Note: the PDK is modified. The flow below ran on IHP SG13G2 with a modified .lib file, in which the cells' delays, pin capacitances and power were randomly rescaled. The results are therefore not those of the original IHP SG13G2. The other PDK files (.lef, .gds, wire RC) are unchanged.

`src/rtl/mux_nx1_stream.sv`:
```
// mux_nx1_stream: N_CH-to-1 valid/ready stream mux (MODE 0 external select, MODE 1 round-robin) with a registered output stage; define MUX_NX1_STREAM_PKT_LOCK_EN for packet-locked grants with in_last/out_last
module mux_nx1_stream #(
   parameter int N_CH = 4,
   parameter int WIDTH = 8,
   parameter int MODE = 0,
   localparam int SEL_W = $clog2(N_CH)
) (
   input  logic                  clk,
   input  logic                  rst,
   input  logic [N_CH*WIDTH-1:0] in_data,
   input  logic [N_CH-1:0]       in_valid,
   output logic [N_CH-1:0]       in_ready,
`ifdef MUX_NX1_STREAM_PKT_LOCK_EN
   input  logic [N_CH-1:0]       in_last,
   output logic                  out_last,
`endif
   input  logic [SEL_W-1:0]      sel,
   output logic [WIDTH-1:0]      out_data,
   output logic                  out_valid,
   input  logic                  out_ready,
   output logic [SEL_W-1:0]      out_ch
);
   if (MODE != 0 && MODE != 1) begin : g_bad_mode
      $error("mux_nx1_stream: MODE must be 0 or 1");
   end
   if (N_CH < 2 || N_CH > 16) begin : g_bad_nch
      $error("mux_nx1_stream: N_CH must be in 2..16");
   end
   logic             load, xfer, rr_ok, gnt_ok;
   logic [SEL_W-1:0] rr_gnt, gnt;
   logic [WIDTH-1:0] g_data;
   logic             out_valid_q, out_valid_d;
   logic [WIDTH-1:0] out_data_q, out_data_d;
   logic [SEL_W-1:0] out_ch_q, out_ch_d, ptr_q, ptr_d;
`ifdef MUX_NX1_STREAM_PKT_LOCK_EN
   logic             g_last, lock_q, lock_d, out_last_q, out_last_d;
   logic [SEL_W-1:0] lock_ch_q, lock_ch_d;
   assign out_last = out_last_q;
`endif
   assign out_data  = out_data_q;
   assign out_valid = out_valid_q;
   assign out_ch    = out_ch_q;
   // Round-robin search: first valid channel after ptr_q, wrapping around
   always_comb begin
      rr_gnt = '0;
      rr_ok  = 1'b0;
      for (int k = 1; k <= N_CH; k++) begin
         if (!rr_ok && in_valid[(int'(ptr_q) + k) % N_CH]) begin
            rr_gnt = SEL_W'((int'(ptr_q) + k) % N_CH);
            rr_ok  = 1'b1;
         end
      end
   end
   // Grant, ready, beat selection and next state of the output stage
   always_comb begin
      load   = !out_valid_q || out_ready;
      gnt    = (MODE == 1) ? rr_gnt : sel;
      gnt_ok = (MODE == 1) ? rr_ok : ({1'b0, sel} < (SEL_W + 1)'(N_CH));
`ifdef MUX_NX1_STREAM_PKT_LOCK_EN
      gnt    = lock_q ? lock_ch_q : gnt;
      gnt_ok = lock_q || gnt_ok;
`endif
      in_ready = (gnt_ok && load && !rst) ? (N_CH'(1) << gnt) : '0;
      g_data   = '0;
      for (int i = 0; i < N_CH; i++) begin
         g_data = in_ready[i] ? in_data[i*WIDTH +: WIDTH] : g_data;
      end
      xfer        = |(in_valid & in_ready);
      out_valid_d = load ? xfer : out_valid_q;
      out_data_d  = xfer ? g_data : out_data_q;
      out_ch_d    = xfer ? gnt : out_ch_q;
      ptr_d       = xfer ? gnt : ptr_q;
`ifdef MUX_NX1_STREAM_PKT_LOCK_EN
      g_last     = |(in_last & in_ready);
      lock_d     = xfer ? !g_last : lock_q;
      lock_ch_d  = xfer ? gnt : lock_ch_q;
      out_last_d = xfer ? g_last : out_last_q;
`endif
   end
   // Output pipeline register, RR pointer and packet lock; reset drops any held beat
   always_ff @(posedge clk or posedge rst) begin
      if (rst) begin
         out_valid_q <= 1'b0;
         out_data_q  <= '0;
         out_ch_q    <= '0;
         ptr_q       <= SEL_W'(N_CH - 1);
`ifdef MUX_NX1_STREAM_PKT_LOCK_EN
         lock_q      <= 1'b0;
         lock_ch_q   <= '0;
         out_last_q  <= 1'b0;
`endif
      end else begin
         out_valid_q <= out_valid_d;
         out_data_q  <= out_data_d;
         out_ch_q    <= out_ch_d;
         ptr_q       <= ptr_d;
`ifdef MUX_NX1_STREAM_PKT_LOCK_EN
         lock_q      <= lock_d;
         lock_ch_q   <= lock_ch_d;
         out_last_q  <= out_last_d;
`endif
      end
   end
endmodule

```
`config.mk`:
```
export PLATFORM = ihp-sg13g2
export DESIGN_NAME = mux_nx1_stream
export DESIGN_NICKNAME = d
export VERILOG_FILES = /design/src/rtl/mux_nx1_stream.sv
export SDC_FILE = /design/constraint.sdc
export NUM_CORES = 1
export LEC_CHECK = 0
export BUFFER_PORTS_ARGS = -buffer_cell sg13g2_buf_2
export CORE_AREA = 17 17 80 83
export CTS_CLUSTER_SIZE = 6
export DETAILED_ROUTE_END_ITERATION = 7
export DIE_AREA = 0 0 97 100
export LIB_FILES = /design/modified/sg13g2_stdcell_typ_1p20V_25C.lib
export PLACE_DENSITY = 0.68
export SLEW_MARGIN = 10
export SYNTH_ARGS = -nofsm -noshare
export SYNTH_HDL_FRONTEND = slang
export SYNTH_SLANG_ARGS = --single-unit
```
`constraint.sdc`:
```
create_clock -name clk -period 1.9 [get_ports clk]
set_input_delay 0.38 -clock clk [delete_from_list [all_inputs] [get_ports clk]]
set_output_delay 0.38 -clock clk [all_outputs]
set_load 0.03 [all_outputs]
```
`ihp-sg13g2_excerpts/config.mk`:
```
# From ihp-sg13g2/config.mk (excerpt)
# A value set with ?= is a default, which the design's own settings replace.
export DONT_USE_CELLS += \
sg13g2_lgcp_1 \
sg13g2_sighold \
sg13g2_slgcp_1 \
sg13g2_dfrbp_2
export IO_PLACER_V ?= Metal2
export IO_PLACER_H ?= Metal3
export CORE_MARGIN ?= 17.5
export PLACE_DENSITY ?= 0.65
export MIN_ROUTING_LAYER    ?= Metal2
export MAX_ROUTING_LAYER    ?= Metal5
```
`ihp-sg13g2_excerpts/tech.lef`:
```
# From ihp-sg13g2/lef/sg13g2_tech.lef (excerpt)
LAYER Metal2
  TYPE ROUTING ;
  DIRECTION VERTICAL ;
  PITCH 0.48 ;
  WIDTH 0.20 ;
END Metal2
LAYER Metal3
  TYPE ROUTING ;
  DIRECTION HORIZONTAL ;
  PITCH 0.42 ;
  WIDTH 0.20 ;
END Metal3
LAYER Metal4
  TYPE ROUTING ;
  DIRECTION VERTICAL ;
  PITCH 0.48 ;
  WIDTH 0.20 ;
END Metal4
LAYER Metal5
  TYPE ROUTING ;
  DIRECTION HORIZONTAL ;
  PITCH 0.42 ;
  WIDTH 0.20 ;
END Metal5
# From ihp-sg13g2/lef/sg13g2_stdcell.lef (excerpt)
SITE CoreSite
  CLASS CORE ;
  SIZE 0.48 BY 3.78 ;
END CoreSite
```
`ihp-sg13g2_excerpts/setRC.tcl`:
```
# From ihp-sg13g2/setRC.tcl (excerpt)
# Resistance in kohm and capacitance in pF, per um of wire. Final timing uses extracted values instead.
set_layer_rc -layer Metal2 -resistance 2.53519E-03 -capacitance 1.69121E-04
set_layer_rc -layer Metal3 -resistance 1.54329E-03 -capacitance 1.82832E-04
set_layer_rc -layer Metal4 -resistance 6.31424E-04 -capacitance 1.66454E-04
set_layer_rc -layer Metal5 -resistance 6.84051E-04 -capacitance 8.57431E-05
set_wire_rc -signal -resistance 2.07259E-03 -capacitance 1.73072E-04
set_wire_rc -clock -resistance 2.48603E-03 -capacitance 1.44812E-04
```
`ihp-sg13g2_excerpts/modified/cells.lib`:
```
/* modified .lib: these are not the original PDK's values */
/* Excerpt of the modified library that the flow read. It holds, for a selection of cell families,
   the type with the most instances after synthesis (run 1). Some cells of the worst setup path
   after synthesis (run 1) are included. Some of that path's arcs have their delay table, with only
   the index points near the path's slews and loads. The other tables are samples, cut to their
   first index points. Other cells, attributes and tables are omitted. */
/* /design/modified/sg13g2_stdcell_typ_1p20V_25C.lib (modified) */
library (sg13g2_stdcell_typ_1p20V_25C) {
  delay_model : table_lookup;
  capacitive_load_unit (1,pf);
  leakage_power_unit : "1pW";
  time_unit : "1ns";
  voltage_unit : "1V";
  nom_voltage : 1.2;
  power_lut_template (POWER_7x7ds1) {
    variable_1 : input_transition_time;
    variable_2 : total_output_net_capacitance;
  }
  lu_table_template (TIMING_DELAY_7x7ds1) {
    variable_1 : input_net_transition;
    variable_2 : total_output_net_capacitance;
  }
  power_lut_template (passive_POWER_7x1ds1) {
    variable_1 : input_transition_time;
  }
  cell (sg13g2_a21oi_1) {
    area : 9.072;
    cell_leakage_power : 196.9;
    pin (Y) {
      direction : "output";
      function : "!((A1*A2)+B1)";
      timing () {
        related_pin : "A1";
        timing_sense : negative_unate;
        timing_type : combinational;
        cell_rise (TIMING_DELAY_7x7ds1) {
          index_1 ("0.0186, 0.0966");
          index_2 ("0.001, 0.0234, 0.039");
          values ( \
            "0.0351826, 0.134027, 0.201552", \
            "0.0544859, 0.158371, 0.226214" \
          );
        }
      }
    }
    pin (A1) {
      direction : "input";
      capacitance : 0.00331531;
    }
    pin (A2) {
      direction : "input";
      capacitance : 0.00335444;
    }
    pin (B1) {
      direction : "input";
      capacitance : 0.00316612;
    }
  }
  cell (sg13g2_and2_1) {
    area : 9.072;
    cell_leakage_power : 173.389;
    pin (X) {
      direction : "output";
      function : "(A*B)";
      timing () {
        related_pin : "A";
        timing_sense : positive_unate;
        timing_type : combinational;
        cell_rise (TIMING_DELAY_7x7ds1) {
          index_1 ("0.3294, 0.6408, 1.263");
          index_2 ("0.001, 0.0234, 0.039");
          values ( \
            "0.210747, 0.314383, 0.375871", \
            "0.266878, 0.380754, 0.442091", \
            "0.34232, 0.475046, 0.536983" \
          );
        }
      }
    }
    pin (A) {
      direction : "input";
      capacitance : 0.00269511;
    }
    pin (B) {
      direction : "input";
      capacitance : 0.00268829;
    }
  }
  cell (sg13g2_buf_2) {
    area : 9.072;
    cell_leakage_power : 274.133;
    pin (X) {
      direction : "output";
      function : "A";
      timing () {
        related_pin : "A";
        timing_sense : positive_unate;
        timing_type : combinational;
        cell_rise (TIMING_DELAY_7x7ds1) {
          index_1 ("0.0186, 0.0966");
          index_2 ("0.001, 0.0468");
          values ( \
            "0.0420512, 0.0946515", \
            "0.0701313, 0.123542" \
          );
        }
      }
    }
    pin (A) {
      direction : "input";
      capacitance : 0.00314311;
    }
  }
  cell (sg13g2_dfrbpq_1) {
    area : 48.9888;
    cell_leakage_power : 791.3;
    pin (Q) {
      direction : "output";
      function : "IQ";
      timing () {
        related_pin : "CLK";
        timing_sense : non_unate;
        timing_type : rising_edge;
        cell_rise (TIMING_DELAY_7x7ds1) {
          index_1 ("0.0186, 0.0966, 0.174");
          index_2 ("0.001, 0.0234");
          values ( \
            "0.154749, 0.21934", \
            "0.191944, 0.257105", \
            "0.217356, 0.282398" \
          );
        }
      }
    }
    pin (CLK) {
      direction : "input";
      capacitance : 0.00384986;
      internal_power () {
        rise_power (passive_POWER_7x1ds1) {
          index_1 ("0.0186, 0.0966, 0.174");
          values ( \
            "0.00718042, 0.00692933, 0.00694648" \
          );
        }
      }
    }
    pin (D) {
      direction : "input";
      capacitance : 0.00197327;
    }
    pin (RESET_B) {
      direction : "input";
      capacitance : 0.00707046;
    }
    ff (IQ,IQN) {
      clear : "RESET_B'";
      clocked_on : "CLK";
      next_state : "D";
    }
  }
  cell (sg13g2_inv_1) {
    area : 5.4432;
    cell_leakage_power : 81.2741;
    pin (Y) {
      direction : "output";
      function : "!(A)";
      timing () {
        related_pin : "A";
        timing_sense : negative_unate;
        timing_type : combinational;
        cell_rise (TIMING_DELAY_7x7ds1) {
          index_1 ("0.0186, 0.0966");
          index_2 ("0.0648, 0.108");
          values ( \
            "0.243408, 0.389064", \
            "0.29762, 0.443407" \
          );
        }
      }
    }
    pin (A) {
      direction : "input";
      capacitance : 0.0028101;
    }
  }
  cell (sg13g2_mux4_1) {
    area : 38.1024;
    cell_leakage_power : 478.924;
    pin (X) {
      direction : "output";
      function : "(A0*(!S0*!S1))+(A1*(S0*!S1))+(A2*(!S0*S1))+(A3*(S0*S1))";
      timing () {
        related_pin : "A0";
        timing_sense : positive_unate;
        timing_type : combinational;
        cell_rise (TIMING_DELAY_7x7ds1) {
          index_1 ("0.0186, 0.0966");
          index_2 ("0.001, 0.0234");
          values ( \
            "0.171866, 0.271469", \
            "0.213057, 0.312829" \
          );
        }
      }
      internal_power () {
        related_pin : "S1";
        rise_power (POWER_7x7ds1) {
          index_1 ("0.0186, 0.0966");
          index_2 ("0.001, 0.0234");
          values ( \
            "0.00565172, 0.00587911", \
            "0.0058747, 0.00615013" \
          );
        }
      }
    }
    pin (A0) {
      direction : "input";
      capacitance : 0.00322758;
    }
    pin (A1) {
      direction : "input";
      capacitance : 0.0032013;
    }
    pin (A2) {
      direction : "input";
      capacitance : 0.00322602;
    }
    pin (A3) {
      direction : "input";
      capacitance : 0.00329766;
    }
    pin (S0) {
      direction : "input";
      capacitance : 0.00956858;
    }
    pin (S1) {
      direction : "input";
      capacitance : 0.00582094;
    }
  }
  cell (sg13g2_nand2_1) {
    area : 7.2576;
    cell_leakage_power : 84.4954;
    pin (Y) {
      direction : "output";
      function : "!(A*B)";
      timing () {
        related_pin : "B";
        timing_sense : negative_unate;
        timing_type : combinational;
        cell_fall (TIMING_DELAY_7x7ds1) {
          index_1 ("0.0186, 0.0966");
          index_2 ("0.001, 0.0234, 0.039");
          values ( \
            "0.0364633, 0.133302, 0.199533", \
            "0.0620822, 0.171662, 0.238709" \
          );
        }
      }
      internal_power () {
        related_pin : "B";
        rise_power (POWER_7x7ds1) {
          index_1 ("0.0186, 0.0966, 0.174");
          index_2 ("0.001, 0.0234, 0.039");
          values ( \
            "0.00164961, 0.00177438, 0.00175351", \
            "0.0015206, 0.00165926, 0.00166365", \
            "0.00161898, 0.00160711, 0.00163849" \
          );
        }
      }
    }
    pin (A) {
      direction : "input";
      capacitance : 0.00323224;
    }
    pin (B) {
      direction : "input";
      capacitance : 0.00333549;
    }
  }
  cell (sg13g2_nor2_1) {
    area : 7.2576;
    pin (Y) {
      direction : "output";
      function : "!(A+B)";
      timing () {
        related_pin : "B";
        timing_sense : negative_unate;
        timing_type : combinational;
        cell_rise (TIMING_DELAY_7x7ds1) {
          index_1 ("0.0186, 0.0966, 0.174");
          index_2 ("0.001, 0.0234, 0.039");
          values ( \
            "0.0474946, 0.224965, 0.345689", \
            "0.0781465, 0.272272, 0.393131", \
            "0.0947034, 0.316842, 0.439425" \
          );
        }
      }
    }
    pin (A) {
      direction : "input";
      capacitance : 0.00443939;
    }
    pin (B) {
      direction : "input";
      capacitance : 0.00426183;
    }
  }
  cell (sg13g2_nor3_1) {
    area : 9.072;
    cell_leakage_power : 83.674;
    pin (Y) {
      direction : "output";
      function : "!(A+B+C)";
    }
    pin (A) {
      direction : "input";
      capacitance : 0.00439603;
    }
    pin (B) {
      direction : "input";
      capacitance : 0.0044125;
    }
    pin (C) {
      direction : "input";
      capacitance : 0.00423219;
    }
  }
  cell (sg13g2_o21ai_1) {
    area : 9.072;
    cell_leakage_power : 124.107;
    pin (Y) {
      direction : "output";
      function : "!((A1+A2)*B1)";
      timing () {
        related_pin : "A1";
        timing_sense : negative_unate;
        timing_type : combinational;
        cell_rise (TIMING_DELAY_7x7ds1) {
          index_1 ("0.0186, 0.0966");
          index_2 ("0.001, 0.0234, 0.039");
          values ( \
            "0.0695152, 0.232572, 0.344223", \
            "0.0991622, 0.266273, 0.378219" \
          );
        }
      }
    }
    pin (A1) {
      direction : "input";
      capacitance : 0.00404586;
    }
    pin (A2) {
      direction : "input";
      capacitance : 0.00400872;
    }
    pin (B1) {
      direction : "input";
      capacitance : 0.00385156;
    }
  }
}
```
Results with the modified .lib:
Cells and area after synthesis (run 1), for the excerpt's cell types.
Cells by type: nand2_1 (number 20, total area 145.2 um^2); dfrbpq_1 (number 11, total area 538.9 um^2); o21ai_1 (number 11, total area 99.8 um^2); mux4_1 (number 9, total area 342.9 um^2); a21oi_1 (number 3, total area 27.2 um^2); buf_2 (number 3, total area 27.2 um^2); and2_1 (number 2, total area 18.1 um^2); nor3_1 (number 2, total area 18.1 um^2); nor2_1 (number 2, total area 14.5 um^2); inv_1 (number 2, total area 10.9 um^2); other types (7) (number 8, total area 174.2 um^2); all cells (number 73, total area 1417.0 um^2).

Slew, load and delay along the worst setup path after synthesis (run 1). No wires, ideal clock.

Path kind: input port to output port. Input arrival: 0.3800 ns.

Arc by arc: inv_1 (pins A->Y, transitions fall->rise, slew at the input 0.0000 ns, output load 0.0872 pF, arc delay 0.3059 ns, arrival at the output 0.6859 ns); and2_1 (pins A->X, transitions rise->rise, slew at the input 0.4352 ns, output load 0.0032 pF, arc delay 0.2403 ns, arrival at the output 0.9262 ns); buf_2 (pins A->X, transitions rise->rise, slew at the input 0.0587 ns, output load 0.0330 pF, arc delay 0.0935 ns, arrival at the output 1.0197 ns); nand2_1 (pins B->Y, transitions rise->fall, slew at the input 0.0584 ns, output load 0.0122 pF, arc delay 0.1014 ns, arrival at the output 1.1211 ns); nor2_1 (pins B->Y, transitions fall->rise, slew at the input 0.0921 ns, output load 0.0300 pF, arc delay 0.3207 ns, arrival at the output 1.4418 ns).

Arrival time: 1.4418 ns. Required time: 1.5200 ns. Path slack: 0.0782 ns.

Results with the modified .lib:
==> qor.csv, run 1 <==
metric,value,unit
Clock Sink Count,11,
core box area,0.00377,sq mm
relative slew slack,90.7,%
max-fanout violation count,0,
most common cell in the netlist,nand2_1,
crit path launch type,input port,
crit-path max FO,6,
worst r2r src,out_valid$_DFFE_PP0P_,
Global Route Metal3 Usage,7.37,%
Skew-Pair Late Insertion Delay,0.13,ns
drt pass-1 iters,4,
post-CTS setup buffer count,0,
TritonCTS clock tree,done,
synthesized area,0.00142,sq mm
clock-pin slew on the worst setup and hold paths,0.06,ns
DRC viols,0,
IO Count,56,
CTS root buffer,buf_2,
Metal4 usage,0,%
HPWL after DPL,3.21,mm
antenna cells,0,
pin count of the biggest net entering global routing,9,
RSZ-0062 raised after global routing,no,
largest area contributor in the netlist,dfrbpq_1,
distinct cell type count after synthesis,17,
# Max-Cap Violations,0,
"Data arrival, critical path",1.15,ns
outcome,"finished, final reports clean",
Worst Path Required,1.52,ns
final setup TNS,0,ns
yosys warns,1,
critical path capture point type,primary output,
vias in the first global route,803,
Most Crowded Layer GR,Metal2,
first-pass GRT wire length,5.49,mm
post-route ant nets,0,
count of cells resized by post-cts repair,0,
worst-case clock buffer depth,2,
Leakage,146,nW
Vias per Instance,5.65,
Hold Fails Final Rpt,0,
nets@finish,175,
post-route total power,518,uW
# rows,16,
GR Layer Usage Metal2,15.3,%
R2R setup slack,0.95,ns
via count,751,
Final Critical Period,1.53,ns
"Core Util, Final",49.3,%
fraction of layout cells with a size suffix above 1,44.4,%
Worst Hold Class,flop to flop,
initial antenna violation count,0,
Mean Syn Cell Area,19.4,sq um
worst reg2reg path depth,5,
peak supply drop,1.56,mV
sequential cell area,539,sq um
Most used DFF post-synth,dfrbpq_1,
Initial Util,37.5,%
Post-Place Worst Slack,0.372,ns
tap cells,0,
die height,100,microns
placed instance area,0.00182,sq mm
clock buffer count from CTS,3,
Yosys top cell area share,38.0,%
worst r2r dst,out_data[3]$_DFFE_PP0P_,
Overflow after GRT,0,
Worst Tran Pin Value,0.233,ns
crit path capture,in_ready[3],
Final Skew,0.000745,ns
design area,0.00186,sq mm
Slew Limit Fails,0,
depth of the CTS H-tree,1,
full die area,0.00970,sq mm
Die Wd,97,microns
IO buf count,55,
worst setup margin,0.371,ns
CTS Hold Buffers Added,0,
"Net Count, Synth",114,
most frequent cells after synthesis,"nand2_1, dfrbpq_1, o21ai_1",
number of DRC markers in iteration 0,47,
"FF+latch count, synth",11,
CP startpoint,out_ready,
area of the multi-input gates,711,sq um
GPL Wtd Cong,0.512,
total track usage,5.36,%
CP Class,input port to primary output,
drt wl/cell,27.2,microns
routed wire length,3.61,mm
Mapped Cells,73,
post-synthesis sequential area ratio,38.0,%
# setup viols final,0,
Area Growth Syn to Fin,31.2,%
fill cell count,229,
Area contributors post-synth,"dfrbpq_1, mux4_1, nand2_1, o21ai_1, buf_16",
pwr dens,278,mW/mm^2
Fmax achieved,654,MHz
crit share post-route,80.5,%
## state kept, by name, indices dropped and copies added, names as in the netlist
register,cells
out_ch,2
out_valid,1
out_data,8
## routing by layer
metal,wire (microns),vias to the layer above
Metal5,0,-
Metal1,-,396
Metal2,2150,343
Metal4,37,0
Metal3,1430,12
## power breakdown
group | internal (mW) | switching (mW) | total [mW]
Clock | 0.0436 | 0.0563 | 0.100
Sequential | 0.235 | 0.0133 | 0.248
Combinational | 0.0660 | 0.104 | 0.170
## final cells by class
class	count	area share [%]
clock buffers	4	2.24
inverters	2	0.585
multi-input cells	53	38.2
flip-flops and latches	11	29.0
repair buffers	63	30.0
## cells in the final DEF, fill, tap and decap left out
| master | Yosys | layout |
|---|---|---|
| nor2b_1 | 1 | 1 |
| buf_2 | 3 | 58 |
| o21ai_1 | 11 | 11 |
| inv_1 | 2 | 2 |
| mux4_1 | 9 | 9 |
| nand3_1 | 1 | 1 |
| buf_1 | 0 | 8 |
| mux2_1 | 1 | 1 |
| nor3_1 | 2 | 2 |
| nand2b_1 | 1 | 1 |
| nand2_1 | 20 | 20 |
| buf_4 | 1 | 1 |
| dfrbpq_1 | 11 | 11 |
| nor2_1 | 2 | 2 |
| and2_1 | 2 | 2 |
| a21oi_1 | 3 | 3 |
## stage by stage
step	hold slack, ns	instances
final	0.298	133
after detailed placement	0.286	129
after global placement	0.281	129
after floorplan	0.358	73
after CTS	0.302	133
after global routing	0.321	133
## logic make-up (layout without fill, tap and decap cells)
| logic type | Yosys count | count (layout) | share of synthesized area (%) |
|---|---|---|---|
| flip-flops | 11 | 11 | 38.0 |
| AO/OA/AOI/OAI | 14 | 14 | 8.96 |
| AND/OR/NAND/NOR | 29 | 29 | 15.7 |
| buffers and inverters | 9 | 69 | 11.8 |
| multiplexers | 10 | 10 | 25.5 |
## worst max-delay path, stage by stage
cell and delay (ns):
buf_2 0.04, nand2b_1 0.10, and2_1 0.25, nand2_1 0.16
nor2_1 0.11, buf_2 0.11
## worst min path at each step
| stage | from | end | slack (ns) | depth (start not counted) |
|---|---|---|---|---|
| CTS | out_data[7]$_DFFE_PP0P_ | out_data[7]$_DFFE_PP0P_ | 0.30 | 2 |
| floorplan | out_data[6]$_DFFE_PP0P_ | out_data[6]$_DFFE_PP0P_ | 0.36 | 2 |
| global placement | out_data[0]$_DFFE_PP0P_ | out_data[0]$_DFFE_PP0P_ | 0.28 | 2 |
| finish | out_data[7]$_DFFE_PP0P_ | out_data[7]$_DFFE_PP0P_ | 0.30 | 2 |
| detailed placement | out_data[7]$_DFFE_PP0P_ | out_data[7]$_DFFE_PP0P_ | 0.29 | 2 |
| global route | out_data[0]$_DFFE_PP0P_ | out_data[0]$_DFFE_PP0P_ | 0.32 | 2 |
Note: power is estimated with default switching activity, not from simulation.
==> run 2, diff against run 1 <==
PLACE_DENSITY = 0.71   (was 0.68)
clock period = 1.31 ns   (was 1.9 ns; I/O delays follow)
Results with the modified .lib:
==> qor.csv, run 2 (synthesis gave the netlist of run 1 again) <==
metric,value,unit,change
outcome,"finished, final reports clean",,
Leakage,147,nW,+1.3%
clock-pin slew on the worst setup and hold paths,0.06,ns,about the same
Overflow after GRT,0,,unchanged
Metal2 WL,1.65,mm,-23%
CP Class,input port to primary output,,
post-CTS setup buffer count,0,,unchanged
Initial Util,37.5,%,unchanged
tap cells,0,,unchanged
most frequent cells in the layout,"buf_2, nand2_1, o21ai_1, dfrbpq_1, mux4_1",,
post-route total power,759,uW,+47%
DRC viols,0,,unchanged
relative slew slack,91.0,%,+0.26 points
Metal4 wire len,17,microns,-54%
Final Critical Period,1.16,ns,
Area Growth Syn to Fin,32.9,%,
crit share post-route,88.5,%,
die height,100,microns,unchanged
RSZ-0062 raised after global routing,no,,
IO Count,56,,unchanged
depth of the CTS H-tree,1,,unchanged
routed wire length,3.47,mm,-3.8%
sequential cell area,539,sq um,unchanged
CTS Hold Buffers Added,0,,unchanged
TritonCTS clock tree,done,,
Slew Limit Fails,0,,unchanged
# Max-Cap Violations,0,,unchanged
Placed Cells incl. Taps,131,,+1.6%
crit path launch type,input port,,
post-route ant nets,0,,unchanged
"Data arrival, critical path",0.90,ns,-0.25 ns
clock buffer count from CTS,3,,unchanged
# setup viols final,0,,unchanged
IO buf count,55,,unchanged
design area,0.00188,sq mm,+1.3%
fraction of layout cells with a size suffix above 1,46.7,%,+2.3 points
full die area,0.00970,sq mm,unchanged
critical path capture point type,primary output,,
placed instance area,0.00184,sq mm,+1.1%
fill cell count,224,,-2.2%
pin count of the biggest net entering global routing,9,,unchanged
nets@finish,177,,+1.1%
drt pass-1 iters,4,,unchanged
crit-path max FO,7,,+1
Worst Hold Class,flop to flop,,
Die Wd,97,microns,unchanged
Skew-Pair Late Insertion Delay,0.13,ns,about the same
total track usage,5.37,%,+0.011 points
HPWL after DPL,3.03,mm,-5.4%
core box area,0.00377,sq mm,unchanged
first-pass GRT wire length,5.44,mm,-0.78%
"Core Util, Final",49.9,%,+0.62 points
area of the multi-input gates,715,sq um,+0.51%
Fmax achieved,863,MHz,
via count,740,,-1.5%
vias in the first global route,853,,+6.2%
count of cells resized by post-cts repair,0,,unchanged
Worst Tran Pin Value,0.226,ns,-0.00658 ns
GPL Wtd Cong,0.595,,+16%
"commonest non-fill, non-tap cell in the layout",buf_2,,
peak supply drop,2.19,mV,+40%
antenna cells,0,,unchanged
max-fanout violation count,0,,unchanged
pwr dens,403,mW/mm^2,+45%
WL Metal3,1.81,mm,+27%
CTS root buffer,buf_2,,
Vias per Instance,5.48,,-2.9%
worst-case clock buffer depth,2,,unchanged
initial antenna violation count,0,,unchanged
Hold Fails Final Rpt,0,,unchanged
# rows,16,,unchanged
Clock Sink Count,11,,unchanged
max FFs per register,8,,unchanged
drt wl/cell,25.7,microns,-5.2%
Final Skew,0.00189,ns,+0.00115 ns
Worst Path Required,1.05,ns,-0.47 ns
Final Non-Filler Cells,135,,+1.5%
number of DRC markers in iteration 0,46,,-2.1%
run 2: changes by cell type in the layout (fill, tap and decap cells not counted), sizes merged:
| cell | before | now |
|---|---|---|
| buf | 67 | 69 |
run 2: report_power, final:
part	internal, mW	switching [mW]	total, mW
sequential	0.340	0.0188	0.359
combinational	0.0985	0.153	0.251
clock	0.0633	0.0857	0.149
run 2: routing by layer:
metal	vias to the layer above	part of all wire, %	GRT usage (%)
Metal3	4	52	9.00
Metal2	335	47	13.1
Metal4	0	0.49	0
Metal5	-	0	0
Metal1	401	-	-
run 2: worst paths after layout:
kind | cells past startpoint | startpoint | slack [ns] | to
setup / recovery | 6 | rst | 0.15 | in_ready[2]
hold / removal | 2 | out_data[1]$_DFFE_PP0P_ | 0.30 | out_data[1]$_DFFE_PP0P_
setup reg to reg | 6 | out_valid$_DFFE_PP0P_ | 0.35 | out_data[0]$_DFFE_PP0P_
min in group asynchronous | 2 | rst | 0.39 | out_valid$_DFFE_PP0P_
max in group asynchronous | 3 | rst | 0.66 | out_data[0]$_DFFE_PP0P_
hold reg to reg | 2 | out_data[1]$_DFFE_PP0P_ | 0.30 | out_data[1]$_DFFE_PP0P_
run 2: critical path, stage by stage:
cell and delay (ns):
buf_2 0.04, inv_2 0.10, and2_1 0.19, nand2_2 0.09, nor2_1 0.10, buf_2 0.11
run 2: cell type report:
type	count	area share (%)
Timing Repair Buffer	65	30.5
Multi-Input combinational cell	53	38.0
Inverter	2	0.674
Clock buffer	4	2.22
Sequential cell	11	28.6
run 2: through the flow:
step	setup WS, ns	hold WS (ns)	setup TNS (ns)
after global placement	0.143	0.282	0
after floorplan	-0.0749	0.358	-0.150
after detailed placement	0.120	0.288	0
after CTS	0.110	0.304	0
final	0.151	0.297	0
after global routing	0.0337	0.322	0
==> run 3, diff against run 2 <==
MAX_ROUTING_LAYER = Metal4   (was not set)
Results with the modified .lib:
==> qor.csv, run 3 (synthesis gave the netlist of run 1 again) <==
metric,value,unit,change
outcome,"finished, final reports clean",,
HPWL after DPL,3.03,mm,unchanged
nets@finish,177,,unchanged
routed wire length,3.48,mm,+0.17%
via count,741,,+0.14%
number of DRC markers in iteration 0,36,,-22%
tap cells,0,,unchanged
Leakage,147,nW,unchanged
Skew-Pair Late Insertion Delay,0.13,ns,about the same
Hold Fails Final Rpt,0,,unchanged
TritonCTS clock tree,done,,
Worst Hold Class,flop to flop,,
crit-path max FO,7,,unchanged
drt pass-1 iters,4,,unchanged
"Largest stage delay, worst path",0.19,ns,about the same
Vias per Instance,5.49,,+0.14%
Clock Sink Count,11,,unchanged
most frequent cells in the layout,"buf_2, nand2_1, o21ai_1, dfrbpq_1, mux4_1",,
vias in the first global route,865,,+1.4%
Overflow after GRT,0,,unchanged
CTS root buffer,buf_2,,
critical path capture point type,primary output,,
worst-path cell with the longest stage delay,and2_1,,
GPL Wtd Cong,0.749,,+26%
DRC viols,0,,unchanged
max FFs per register,8,,unchanged
clock-pin slew on the worst setup and hold paths,0.06,ns,about the same
IO buf count,55,,unchanged
# rows,16,,unchanged
Final Critical Period,1.16,ns,+0.000689 ns
die height,100,microns,unchanged
CTS Hold Buffers Added,0,,unchanged
Placed Cells incl. Taps,131,,unchanged
Initial Util,37.5,%,unchanged
clock buffer count from CTS,3,,unchanged
drt wl/cell,25.8,microns,+0.17%
Final Skew,0.00101,ns,-0.000883 ns
"Core Util, Final",49.9,%,unchanged
pin count of the biggest net entering global routing,9,,unchanged
pwr dens,404,mW/mm^2,+0.21%
crit-path cells,buf_2 > inv_2 > and2_1 > nand2_2 > nor2_1 > buf_2,,
RSZ-0062 raised after global routing,no,,
worst-case clock buffer depth,2,,unchanged
# Max-Cap Violations,0,,unchanged
fraction of layout cells with a size suffix above 1,46.7,%,unchanged
antenna cells,0,,unchanged
Crit path top cell by count,buf_2,,
initial antenna violation count,0,,unchanged
CP Class,input port to primary output,,
Hold Path Depth,2,,unchanged
# setup viols final,0,,unchanged
worst reg2reg path depth,6,,unchanged
count of cells resized by post-cts repair,0,,unchanged
post-CTS setup buffer count,0,,unchanged
total track usage,7.50,%,+2.1 points
full die area,0.00970,sq mm,unchanged
crit share post-route,88.5,%,about the same
Post-Place Worst Slack,0.120,ns,unchanged
core box area,0.00377,sq mm,unchanged
Die Wd,97,microns,unchanged
Slew Limit Fails,0,,unchanged
Worst Path Required,1.05,ns,about the same
post-route ant nets,0,,unchanged
worst setup margin,0.151,ns,-0.000689 ns
crit path launch type,input port,,
peak supply drop,2.19,mV,+0.19%
max-fanout violation count,0,,unchanged
depth of the CTS H-tree,1,,unchanged
Worst Tran Pin Value,0.226,ns,-0.000145 ns
"commonest non-fill, non-tap cell in the layout",buf_2,,
first-pass GRT wire length,5.44,mm,unchanged
IO Count,56,,unchanged
relative slew slack,91.0,%,about the same
"Data arrival, critical path",0.90,ns,about the same
Final Non-Filler Cells,135,,unchanged
Fmax achieved,862,MHz,about the same
Area Growth Syn to Fin,32.9,%,unchanged
[run 3: cell counts in the layout (fill, tap and decap cells not counted)]
No cell type changed its count.
[run 3: area by class of cell]
type                            count  area, sq um
Sequential cell                    11          539
Inverter                            2         12.7
Fill cell                         224         1890
Clock buffer                        4         41.7
Timing Repair Buffer               65          575
Multi-Input combinational cell     53          715
[run 3: worst max-delay path, delay by kind of cell]
kind,cells,cell delay (ns)
buf+inv,3,0.25
simple gates,3,0.38
[run 3: stage by stage]
step	hold slack, ns	area [sq um]	power (mW)	TNS, ns
after detailed placement	0.288	1840	0.617	0
after global routing	0.322	1880	0.805	0
after global placement	0.282	1840	0.610	0
after CTS	0.304	1880	0.766	0
after floorplan	0.358	1420	0.528	-0.150
final	0.298	1880	0.761	0
[run 3: worst paths after layout]
check | startpoint | to | slack, ns
worst max-delay path | rst | in_ready[2] | 0.15
worst min-delay path | out_data[1]$_DFFE_PP0P_ | out_data[1]$_DFFE_PP0P_ | 0.30
worst max register to register | out_valid$_DFFE_PP0P_ | out_data[0]$_DFFE_PP0P_ | 0.36
worst min register to register | out_data[1]$_DFFE_PP0P_ | out_data[1]$_DFFE_PP0P_ | 0.30
max in group asynchronous | rst | out_data[0]$_DFFE_PP0P_ | 0.66
min in group asynchronous | rst | out_valid$_DFFE_PP0P_ | 0.39
[run 3: power breakdown]
part	internal, mW	switching [mW]	total, mW
Clock	0.0633	0.0877	0.151
Combinational	0.0985	0.152	0.251
Sequential	0.340	0.0189	0.359
[run 3: routing by layer]
metal   wire length, microns  track usage, %  up-vias
Metal1                     -               -      402
Metal2                  1650            12.9      333
Metal3                  1800            9.00        6
Metal4                    31               0        0
Metal5                     0               -        -
